[src/rtl/fsm16_pkg.sv]
// Shared types and helpers for the 16-state dual-input branching FSM stimulus driver.
// Provides the state type, successor rule and canonical steering pair per state.
package fsm16_pkg;

  typedef enum logic [3:0] {
    S0,  S1,  S2,  S3,  S4,  S5,  S6,  S7,
    S8,  S9,  S10, S11, S12, S13, S14, S15
  } state_t;

  // Only the low three bits select the branch condition; the successor doubles them.
  function automatic state_t next_state(input state_t s, input logic br);
    logic [3:0] n;
    n = {s[2:0], 1'b0} + (br ? 4'd1 : 4'd2);
    return state_t'(n);
  endfunction

  // Returns {input1, input2} making the state's condition evaluate to br.
  function automatic logic [1:0] drive_pair(input state_t s, input logic br);
    logic [1:0] p;
    case (s[2:0])
      3'd0:    p = br ? 2'b11 : 2'b00;  // a & b
      3'd1:    p = br ? 2'b01 : 2'b11;  // !a & b
      3'd2:    p = br ? 2'b10 : 2'b11;  // a & !b
      3'd3:    p = br ? 2'b00 : 2'b11;  // !a & !b
      3'd4:    p = br ? 2'b11 : 2'b00;  // a | b
      3'd5:    p = br ? 2'b01 : 2'b10;  // !a | b
      3'd6:    p = br ? 2'b10 : 2'b01;  // a | !b
      default: p = br ? 2'b00 : 2'b11;  // !a | !b
    endcase
    return p;
  endfunction

endpackage

[src/rtl/fsm16_cmd_fifo.sv]
// DEPTH x 1-bit branch command FIFO with registered occupancy count.
// Storage is not reset; only pointers and count are.
module fsm16_cmd_fifo #(
  parameter int DEPTH = 4
) (
  input  logic clk,
  input  logic reset,
  input  logic push,
  input  logic push_data,
  input  logic pop,
  output logic head,
  output logic full,
  output logic empty
);

  localparam int AW = $clog2(DEPTH);
  localparam int CW = AW + 1;

  logic          mem [DEPTH];
  logic [AW-1:0] wr_ptr;
  logic [AW-1:0] rd_ptr;
  logic [CW-1:0] count;

  always_ff @(posedge clk) begin
    if (reset) begin
      wr_ptr <= '0;
      rd_ptr <= '0;
      count  <= '0;
    end else begin
      if (push) wr_ptr <= wr_ptr + AW'(1);
      if (pop)  rd_ptr <= rd_ptr + AW'(1);
      case ({push, pop})
        2'b10:   count <= count + CW'(1);
        2'b01:   count <= count - CW'(1);
        default: count <= count;
      endcase
    end
  end

  always_ff @(posedge clk) begin
    if (push) mem[wr_ptr] <= push_data;
  end

  assign head  = mem[rd_ptr];
  assign full  = (count == CW'(DEPTH));
  assign empty = (count == '0);

endmodule

[src/rtl/fsm16_stim_driver.sv]
// Converts queued branch decisions into input1/input2 pairs for the 16-state FSM and
// keeps a golden mirror of its state. Optional checker enabled by FSM16_DRV_CHECK_EN.
module fsm16_stim_driver
  import fsm16_pkg::*;
#(
  parameter int   DEPTH       = 4,
  parameter logic IDLE_BRANCH = 1'b0
) (
  input  logic       clk,
  input  logic       reset,
  input  logic       cmd_valid,
  input  logic       cmd_branch,
  output logic       cmd_ready,
  input  logic       run,
  output logic       step,
  output logic       input1,
  output logic       input2,
  output logic [3:0] mirror,
  output logic       underrun,
  input  logic [3:0] obs_state,
  output logic       mismatch,
  output logic [3:0] mm_exp,
  output logic [3:0] mm_obs
);

  state_t mirror_q;
  logic   head;
  logic   full;
  logic   empty;
  logic   push;
  logic   pop;
  logic   br;

  assign step      = run & ~reset;
  assign cmd_ready = ~full;
  assign push      = cmd_valid & cmd_ready;
  assign pop       = step & ~empty;
  assign br        = empty ? IDLE_BRANCH : head;

  fsm16_cmd_fifo #(
    .DEPTH (DEPTH)
  ) u_fifo (
    .clk       (clk),
    .reset     (reset),
    .push      (push),
    .push_data (cmd_branch),
    .pop       (pop),
    .head      (head),
    .full      (full),
    .empty     (empty)
  );

  always_ff @(posedge clk) begin
    if (reset) begin
      mirror_q <= S0;
      underrun <= 1'b0;
    end else begin
      if (step) mirror_q <= next_state(mirror_q, br);
      underrun <= step & empty;
    end
  end

  assign mirror           = mirror_q;
  assign {input1, input2} = reset ? 2'b00 : drive_pair(mirror_q, br);

`ifdef FSM16_DRV_CHECK_EN
  // The observed FSM advances on the same edge as the mirror, so compare one cycle after a step.
  logic step_q;

  always_ff @(posedge clk) begin
    if (reset) begin
      step_q   <= 1'b0;
      mismatch <= 1'b0;
      mm_exp   <= 4'd0;
      mm_obs   <= 4'd0;
    end else begin
      step_q <= step;
      if (step_q && !mismatch && (obs_state != mirror_q)) begin
        mismatch <= 1'b1;
        mm_exp   <= mirror_q;
        mm_obs   <= obs_state;
      end
    end
  end
`else
  logic unused_obs;
  assign unused_obs = ^obs_state;
  assign mismatch   = 1'b0;
  assign mm_exp     = 4'd0;
  assign mm_obs     = 4'd0;
`endif

endmodule

[config.mk]
export PLATFORM = ihp-sg13g2
export DESIGN_NAME = fsm16_stim_driver
export DESIGN_NICKNAME = d
export VERILOG_FILES = /design/src/rtl/fsm16_pkg.sv /design/src/rtl/fsm16_cmd_fifo.sv /design/src/rtl/fsm16_stim_driver.sv
export SDC_FILE = /design/constraint.sdc
export NUM_CORES = 1
export LEC_CHECK = 0
export BUFFER_PORTS_ARGS = -buffer_cell sg13g2_buf_4
export CORE_AREA = 25 25 88 91
export CTS_CLUSTER_DIAMETER = 80
export DETAILED_ROUTE_END_ITERATION = 10
export DIE_AREA = 0 0 113 116
export PLACE_DENSITY = 0.8
export REMOVE_ABC_BUFFERS = 1
export SKIP_CTS_REPAIR_TIMING = 1
export SYNTH_ARGS = -nofsm -noshare
export SYNTH_HDL_FRONTEND = slang
export SYNTH_SLANG_ARGS = --single-unit
[constraint.sdc]
create_clock -name clk -period 2 [get_ports clk]
set_clock_uncertainty 0.05 [all_clocks]
set_input_delay 0.1 -clock clk [delete_from_list [all_inputs] [get_ports clk]]
set_output_delay 0.1 -clock clk [all_outputs]
set_load 0.02 [all_outputs]
==> impl_metrics.ini, run 1 <==
[worst_setup_path]
reg2reg_depth = 4
r2r_setup_slack_ps = 970
r2r_start = u_fifo.count[1]$_SDFFE_PP0P_
critical_path_required_ps = 1850
slowest_delay_ps = 260
critical_path_class = reg2out
end_kind = output pin
start_kind = register
arrival_ps = 1170
r2r_end = u_fifo.mem[2]$_DFFE_PP_
path_buf_inv = 1
path_cells = or3_1 > and2_2 > mux2_1 > nor2_1 > buf_4
crit_family = simple AND/OR/NAND/NOR gates
cp_max_fo = 7
worst_path_max_delay_cell = dfrbpq_1

[floorplan]
initial_core_util_pct = 45.0
die_h_um = 116
nWellTaps = 0
ioPinCount = 27
dieArea_um2 = 13100
core_area_um2 = 4010
die_x_um = 113
rows = 17

[worst_hold_path]
hp-class = in2reg
min_to = mirror[2]$_SDFFE_PP0P_
worstHoldPathCells = 2
worstHoldStart = run

[cells_and_area]
final_area_um2 = 2150
area_delta_synth_final_pct = 19.1
filler_cell_count = 241
drive_gt1_share_pct = 12.9
antennaDiodeCount = 0
final_cells = 147
final_util_pct = 53.6
multi_input_area_um2 = 751
ff_latch_area_um2 = 882
final_nets = 156

[sta]
worst_pin_slew_ps = 246
rsz0062_at_grt = false
finalSetupViolCount = 0
tns_ps = 0
fmax_mhz = 759
holdWs_ps = 26.2
drv_slew = 0
finalHoldViolCount = 0
max_slew_margin_pct = 90.2
fanout_violations = 0
fin_crit_sh_pct = 65.9
min_period_ps = 1320

[grt]
grt_pass1_vias = 772
overflow = 0
antenna_found_initial = 0
grtUsageTotal_pct = 3.43
grt_max_degree = 9
grt_pass1_wl_mm = 4.88

[logic_synthesis]
yosysWarnings = 1
synth_cells = 110
ys_ff_latch = 18
synth.distinct_cells = 26
ys_seq_area_share_pct = 48.9
avgSynthCellArea_um2 = 16.4
syn_area_um2 = 1800

[detailed_routing]
wirelength_mm = 2.99
via_per_inst = 5.29
drt_iter0_markers = 50
vias = 778
ant_nets = 0
routedWlPerCell_um = 20.3
drc_errors = 0
drtPass1Iterations = 4

[clock_network]
clockBufferDepth = 2
clk_transition_reported_paths_ps = 60
cts-buffers-inserted = 5
clock_sinks = 18
cts_tree = built
clk_latency_ps = 190
cts-root-buf = buf_2
cts_max_level = 2

[power_and_ir_drop]
peakVddDrop_mv = 4.07
power.density_nw_per_um2 = 370
p_leak_nw = 123

[place]
place_hpwl_mm = 2.40
post_dp_cell_area_um2 = 2090
place_congestion = 0.518
dp_cells = 140
io_buffers = 13

[run_status]
outcome = complete, no violations

[run]
max_cap_violations = 0
==> cell usage after synthesis, drive strengths merged <==
library cell / n / area, µm²
nand2b: 4 / 36.3
xor2: 2 / 29.0
a21oi: 12 / 109
tielo: 1 / 7.26
buf: 13 / 118
inv: 7 / 38.1
nor2b: 2 / 18.1
nand4: 1 / 10.9
nand3b: 2 / 25.4
or3: 2 / 25.4
a221oi: 2 / 29.0
mux4: 1 / 38.1
a21o: 1 / 12.7
nor2: 10 / 72.6
tiehi: 1 / 7.26
dfrbpq: 18 / 882
nor3: 6 / 54.4
and2: 3 / 29.0
nand3: 3 / 27.2
xnor2: 3 / 43.5
o21ai: 5 / 45.4
mux2: 6 / 109
nand2: 5 / 36.3
==> worst max path at each step <==
stage | from | endpoint | slack, ps | depth (start not counted)
2_1_floorplan | u_fifo.count[0]$_SDFFE_PP0P_ | input1 | 1000 | 4
3_3_place_gp | u_fifo.count[2]$_SDFFE_PP0P_ | input1 | 930 | 5
3_5_place_dp | u_fifo.count[2]$_SDFFE_PP0P_ | input1 | 900 | 5
4_1_cts | u_fifo.count[2]$_SDFFE_PP0P_ | input1 | 680 | 5
5_1_grt | u_fifo.count[2]$_SDFFE_PP0P_ | input1 | 560 | 5
6_report | u_fifo.count[2]$_SDFFE_PP0P_ | input1 | 680 | 5
==> placed cells by master, fill, tap and decap left out <==
cell type,count
a21o_1,1
a21oi_1,12
a221oi_1,2
and2_1,2
and2_2,1
buf_1,5
buf_2,5
buf_4,13
dfrbpq_1,18
inv_1,9
mux2_1,6
mux4_1,1
nand2_1,5
nand2b_1,4
nand3_1,3
nand3b_1,2
nand4_1,1
nor2_1,10
nor2b_1,2
nor3_1,6
o21ai_1,5
or3_1,2
tiehi,18
tielo,9
xnor2_1,3
xor2_1,2
==> kinds of logic (layout without fill, tap and decap cells) <==
| kind of cell | count (synthesis) | in the layout | share of synthesized area [%] |
|---|---|---|---|
| multiplexers | 7 | 7 | 8.15 |
| other | 2 | 27 | 0.805 |
| AND/OR/NAND/NOR | 38 | 38 | 18.6 |
| XOR/XNOR | 5 | 5 | 4.02 |
| AO/OA/AOI/OAI | 20 | 20 | 10.9 |
| buffers and inverters | 20 | 32 | 8.65 |
| flip-flops | 18 | 18 | 48.9 |
==> area by class of cell <==
cell class	count	share of cell area, %
inverters	7	1.77
repair buffers	18	10.5
tie cells	27	9.12
flip-flops and latches	18	41.0
clock buffers	5	2.11
multi-input cells	70	35.0
clock inverters	2	0.507
==> through the flow <==
stage	worst slack, ps	total power (W)
floorplan	999	0.000629
global placement	930	0.000666
detailed placement	903	0.000670
CTS	681	0.000800
global route	557	0.000831
finish	683	0.000794
==> routing by layer <==
layer | global-route usage, % | vias to the layer above | wire, µm
Metal5 | 0 | - | 0
Metal4 | 0 | 0 | 49
Metal1 | - | 422 | -
Metal3 | 5.74 | 16 | 1450
Metal2 | 8.19 | 340 | 1490
==> where the power goes <==
| group | switching [W] | internal (W) |
|---|---|---|
| logic | 0.0000580 | 0.0000535 |
| clock network | 0.0000787 | 0.0000527 |
| registers | 0.0000162 | 0.000535 |
No activity file was read; power rests on OpenSTA's default activity.
==> inputs of run 2 (changes only) <==
--- a/config.mk
+++ b/config.mk
@@ -5,12 +5,13 @@
 export SDC_FILE = /design/constraint.sdc
 export NUM_CORES = 1
 export LEC_CHECK = 0
+export ABC_AREA = 1
 export BUFFER_PORTS_ARGS = -buffer_cell sg13g2_buf_4
 export CORE_AREA = 25 25 88 91
 export CTS_CLUSTER_DIAMETER = 80
 export DETAILED_ROUTE_END_ITERATION = 10
 export DIE_AREA = 0 0 113 116
-export PLACE_DENSITY = 0.8
+export PLACE_DENSITY = 0.79
 export REMOVE_ABC_BUFFERS = 1
 export SKIP_CTS_REPAIR_TIMING = 1
 export SYNTH_ARGS = -nofsm -noshare
==> constraint.sdc (replaced) <==
create_clock -name clk -period 1.31 [get_ports clk]
set_clock_uncertainty 0.05 [all_clocks]
set_input_delay 0.0655 -clock clk [delete_from_list [all_inputs] [get_ports clk]]
set_output_delay 0.0655 -clock clk [all_outputs]
set_load 0.02 [all_outputs]
==> impl_metrics.ini, run 2 <==
[grt]
grt_pass1_vias = 772
grt_max_degree = 9
overflow = 0
grtUsageTotal_pct = 3.29
grt_pass1_wl_mm = 4.59
antenna_found_initial = 0

[logic_synthesis]
synth_cells = 127
synth_area_leaders = dfrbpq_1 (50%), nand2_1 (8.6%), o21ai_1 (6.7%)
ys_ff_latch = 18
synthMuxAreaShare_pct = 0
synth_commonest_cells = nand2_1 (21), dfrbpq_1 (18), inv_1 (17)
avgSynthCellArea_um2 = 13.9
synth_comb_area_leader = simple AND/OR/NAND/NOR gates
synth_compound_area_share_pct = 12.1
synth_flop_cell = dfrbpq_1
syn_area_um2 = 1770
synth_xor_area_share_pct = 0.821
ys_seq_area_share_pct = 49.9
synth_top_cell_by_area = dfrbpq_1
yosysMostFrequentCell = nand2_1
synthSimpleGateAreaFrac_pct = 26.0
synth.distinct_cells = 19
yosysWarnings = 1
synth_top_area_share_pct = 49.9

[cells_and_area]
final_area_um2 = 2220
final_nets = 180
final_cells = 171
drive_gt1_share_pct = 19.3
antennaDiodeCount = 0
final_cell_mix = nand2_1 (20), inv_1 (19), tiehi (18), dfrbpq_1 (16)
filler_cell_count = 249
final_util_pct = 55.2
final_common_cell = nand2_1
area_delta_synth_final_pct = 25.4

[clock_network]
clk_latency_ps = 180
cts_tree = built
clockBufferDepth = 2
clock_sinks = 18
cts-buffers-inserted = 5
clk_transition_reported_paths_ps = 60
cts-root-buf = buf_2
cts_max_level = 2

[floorplan]
initial_core_util_pct = 44.1
ioPinCount = 27
die_x_um = 113
dieArea_um2 = 13100
core_area_um2 = 4010
nWellTaps = 0
rows = 17
die_h_um = 116

[sta]
fin_crit_sh_pct = 89.1
fmax_mhz = 857
worst_pin_slew_ps = 159
finalHoldViolCount = 0
finalSetupViolCount = 0
fanout_violations = 0
drv_slew = 0
max_slew_margin_pct = 93.6
min_period_ps = 1170

[worst_setup_path]
r2r_setup_slack_ps = 280
start_kind = register
slowest_delay_ps = 220
end_kind = output pin
cp_max_fo = 5
path_cells = nor2_2 > nand2_2 > nand2_2 > buf_1 > o21ai_1 > a21oi_1 > buf_4
timing.critical_path.mode_cell = nand2_2
reg2reg_depth = 6
worst_path_max_delay_cell = dfrbpq_1
r2r_start = u_fifo.count[0]$_SDFFE_PP0P_
arrival_ps = 1050
r2r_end = u_fifo.mem[3]$_DFFE_PP_
critical_path_required_ps = 1190
critical_path_class = reg2out

[detailed_routing]
via_per_inst = 4.81
drtPass1Iterations = 4
vias = 823
drt_iter0_markers = 76
wl_metal4_um = 46
wirelength_mm = 2.94
routedWlPerCell_um = 17.2
drc_errors = 0
wl_metal2_mm = 1.65
route.metal3.wl_mm = 1.25
ant_nets = 0

[power_and_ir_drop]
power.share.clock_pct = 15.6
swShare_pct = 21.2
switching_power_w = 0.000266
p_leak_nw = 118
power.density_nw_per_um2 = 566
p_seq_share_pct = 67.7
p_int_w = 0.000988
p_comb_share_pct = 16.6
peakVddDrop_mv = 10.1

[run_status]
outcome = complete, no violations

[worst_hold_path]
hp-class = in2reg
worstHoldPathCells = 3
worstHoldStart = cmd_branch
min_to = u_fifo.mem[2]$_DFFE_PP_

[place]
io_buffers = 13
place_congestion = 0.497
post_dp_cell_area_um2 = 2080
dp_cells = 157
place_hpwl_mm = 2.35

[run]
max_cap_violations = 0
[run 2: cell count changes after synthesis, moves of 5 or more]
| cell | previous run | this run |
|---|---|---|
| nand2_2 | 0 | 5 |
| o21ai_1 | 5 | 13 |
| nand2_1 | 5 | 21 |
| inv_1 | 7 | 17 |
| mux2_1 | 6 | 0 |
[run 2: cell families after synthesis]
kind of cell / after synthesis
buffers and inverters: 28
other: 2
AND/OR/NAND/NOR: 55
AO/OA/AOI/OAI: 23
XOR/XNOR: 1
flip-flops: 18
[run 2: cell type report]
type | instances | area [µm²] | share of cell area, %
Timing Repair Buffer | 21 | 265 | 12.0
Clock buffer | 5 | 45.4 | 2.05
Inverter | 19 | 118 | 5.32
Clock inverter | 2 | 10.9 | 0.491
Multi-Input combinational cell | 79 | 695 | 31.4
Tie cell | 27 | 196 | 8.85
Sequential cell | 18 | 885 | 40.0
[run 2: stage by stage]
step	setup WS [ps]	power (W)	setup TNS [ps]	hold slack [ps]
after floorplan	423	0.000978	0	74.2
after global placement	350	0.00104	0	204
after detailed placement	307	0.00105	0	207
after CTS	78.1	0.00125	0	0.179
after global routing	-6.20	0.00132	-6.20	56.1
final	143	0.00125	0	63.7
[run 2: power groups by stage]
stage,clock network (W),logic (W),registers [W]
floorplan,0,0.000121,0.000857
global placement,0,0.000183,0.000856
detailed placement,0,0.000190,0.000859
CTS,0.000207,0.000191,0.000847
global route,0.000232,0.000236,0.000855
finish,0.000196,0.000209,0.000850
[run 2: worst max path at each step]
stage	start	cells after the start	slack, ps	endpoint
3_5_place_dp	register	9	310	input1
2_1_floorplan	u_fifo.count[0]$_SDFFE_PP0P_	7	420	u_fifo.count[1]$_SDFFE_PP0P_
4_1_cts	register	9	80	input1
5_1_grt	register	9	-6	input1
3_3_place_gp	u_fifo.count[0]$_SDFFE_PP0P_	7	350	u_fifo.count[2]$_SDFFE_PP0P_
6_report	u_fifo.count[0]$_SDFFE_PP0P_	7	140	input2
[run 2: worst max-delay path: cells and delay by family (launching register included)]
family | cells | cell delay (ps)
AOI/OAI and AO/OA | 2 | 140
buffers and inverters | 2 | 210
and+or+nand+nor | 3 | 280
DFF | 1 | 220
[run 2: layer usage]
metal | vias to the layer above | track usage (%) | share of wire [%]
Metal1 | 463 | - | -
Metal2 | 351 | 8.54 | 56
Metal3 | 9 | 4.96 | 42
Metal4 | 0 | 0 | 1.6
Metal5 | - | 0 | 0
==> inputs of run 3 (changes only) <==
--- a/config.mk
+++ b/config.mk
@@ -5,13 +5,12 @@
 export SDC_FILE = /design/constraint.sdc
 export NUM_CORES = 1
 export LEC_CHECK = 0
-export ABC_AREA = 1
 export BUFFER_PORTS_ARGS = -buffer_cell sg13g2_buf_4
 export CORE_AREA = 25 25 88 91
 export CTS_CLUSTER_DIAMETER = 80
 export DETAILED_ROUTE_END_ITERATION = 10
 export DIE_AREA = 0 0 113 116
-export PLACE_DENSITY = 0.79
+export PLACE_DENSITY = 0.8
 export REMOVE_ABC_BUFFERS = 1
 export SKIP_CTS_REPAIR_TIMING = 1
 export SYNTH_ARGS = -nofsm -noshare
==> impl_metrics.ini, run 3 (synthesized netlist as in run 1, its figures left out) <==
[run_status]
outcome = complete, no violations

[grt]
grt_max_degree = 9
grtUsageTotal_pct = 3.24
grt_pass1_vias = 736
grt_pass1_wl_mm = 4.52
overflow = 0
antenna_found_initial = 0

[sta]
fin_crit_sh_pct = 92.7
drv_slew = 0
min_period_ps = 1210
rsz0062_at_grt = false
tns_ps = 0
fanout_violations = 0
worst_pin_slew_ps = 257
finalSetupViolCount = 0
finalHoldViolCount = 0
max_slew_margin_pct = 89.8
fmax_mhz = 824

[worst_setup_path]
critical_path_class = reg2out
r2r_end = u_fifo.mem[0]$_DFFE_PP_
end_kind = output pin
arrival_ps = 1100
cp_max_fo = 4
reg2reg_depth = 4
start_kind = register
critical_path_required_ps = 1190
r2r_start = u_fifo.count[1]$_SDFFE_PP0P_
r2r_setup_slack_ps = 260

[clock_network]
cts_max_level = 2
cts-root-buf = buf_2
cts-buffers-inserted = 5
cts_tree = built
clk_transition_reported_paths_ps = 60
clockBufferDepth = 2
clock_sinks = 18
clk_latency_ps = 180

[detailed_routing]
ant_nets = 0
drc_errors = 0
drtPass1Iterations = 4
via_per_inst = 5.18
drt_iter0_markers = 46
wirelength_mm = 2.92
routedWlPerCell_um = 19.6
vias = 772

[cells_and_area]
antennaDiodeCount = 0
final_nets = 158
area_delta_synth_final_pct = 21.0
drive_gt1_share_pct = 13.4
filler_cell_count = 237
final_cell_mix = dfrbpq_1 (18), tiehi (18), buf_4 (13), a21oi_1 (12), nor2_1 (10)

[floorplan]
die_h_um = 116
die_x_um = 113
initial_core_util_pct = 45.0
rows = 17
core_area_um2 = 4010
dieArea_um2 = 13100
nWellTaps = 0
ioPinCount = 27

[worst_hold_path]
min_to = u_fifo.mem[1]$_DFFE_PP_
worstHoldPathCells = 2
worstHoldStart = cmd_branch
hp-class = in2reg

[power_and_ir_drop]
peakVddDrop_mv = 6.08
p_leak_nw = 122
finalPower_w = 0.00121
power.density_nw_per_um2 = 554

[run]
max_cap_violations = 0

[place]
io_buffers = 13
place_congestion = 0.523
place_hpwl_mm = 2.42
==> run 3: cell count changes in the layout (fill, tap and decap cells not counted), sizes merged, moves of 3 or more <==
| cell | previous run | this run |
|---|---|---|
| nand2 | 26 | 5 |
| o21ai | 13 | 5 |
| and2 | 0 | 3 |
| mux2 | 0 | 6 |
| nor2b | 5 | 2 |
| inv | 21 | 9 |
==> run 3: stage by stage <==
| stage | std cells | utilization (%) | hold slack, ps | worst slack, ps | instance area [µm²] |
|---|---|---|---|---|---|
| 2_1_floorplan | 122 | - | 68.2 | 343 | 1870 |
| 3_3_place_gp | 140 | 52.2 | 172 | 285 | 2090 |
| 3_5_place_dp | 140 | 52.2 | 171 | 252 | 2090 |
| 4_1_cts | 147 | 53.6 | -35.1 | 29.9 | 2150 |
| 5_1_grt | 149 | 54.4 | 3.33 | 1.22 | 2180 |
| 6_report | 149 | 54.4 | 25.9 | 95.9 | 2180 |
==> run 3: routing by layer <==
| layer | routed length (µm) | up-vias | global-route usage, % |
|---|---|---|---|
| Metal2 | 1460 | 334 | 7.70 |
| Metal3 | 1390 | 13 | 5.46 |
| Metal4 | 65 | 0 | 0 |
| Metal5 | 0 | - | 0 |
| Metal1 | - | 425 | - |
==> run 3: worst max path at each step <==
| stage | start | end | slack [ps] | cells after the start |
|---|---|---|---|---|
| after floorplan | u_fifo.count[0]$_SDFFE_PP0P_ | input1 | 340 | 4 |
| after global placement | u_fifo.count[2]$_SDFFE_PP0P_ | input1 | 290 | 5 |
| after detailed placement | u_fifo.count[2]$_SDFFE_PP0P_ | input1 | 250 | 5 |
| after CTS | u_fifo.count[2]$_SDFFE_PP0P_ | input1 | 30 | 5 |
| after global routing | register | input1 | 1 | 5 |
| final | register | input1 | 100 | 5 |
==> run 3: worst max-delay path, cell delays in order, from the launching register on <==
cell and delay, ps:
dfrbpq_1 190, mux4_1 240, and2_2 150, mux2_1 160, nor2_1 60, buf_4 110
==> run 3: power by group <==
group / switching, W / internal (W)
sequential: 0.0000250 / 0.000818
clock: 0.000112 / 0.0000802
combinational: 0.0000886 / 0.0000856
==> run 3: area by class of cell <==
| cell class | instances | area [µm²] | share of cell area, % |
|---|---|---|---|
| clock buffer | 5 | 45.4 | 2.08 |
| clock inverter | 2 | 10.9 | 0.499 |
| inverter | 7 | 38.1 | 1.75 |
| multi-input combinational | 70 | 753 | 34.5 |
| sequential | 18 | 882 | 40.4 |
| tie | 27 | 196 | 8.98 |
| timing repair buffer | 20 | 258 | 11.8 |
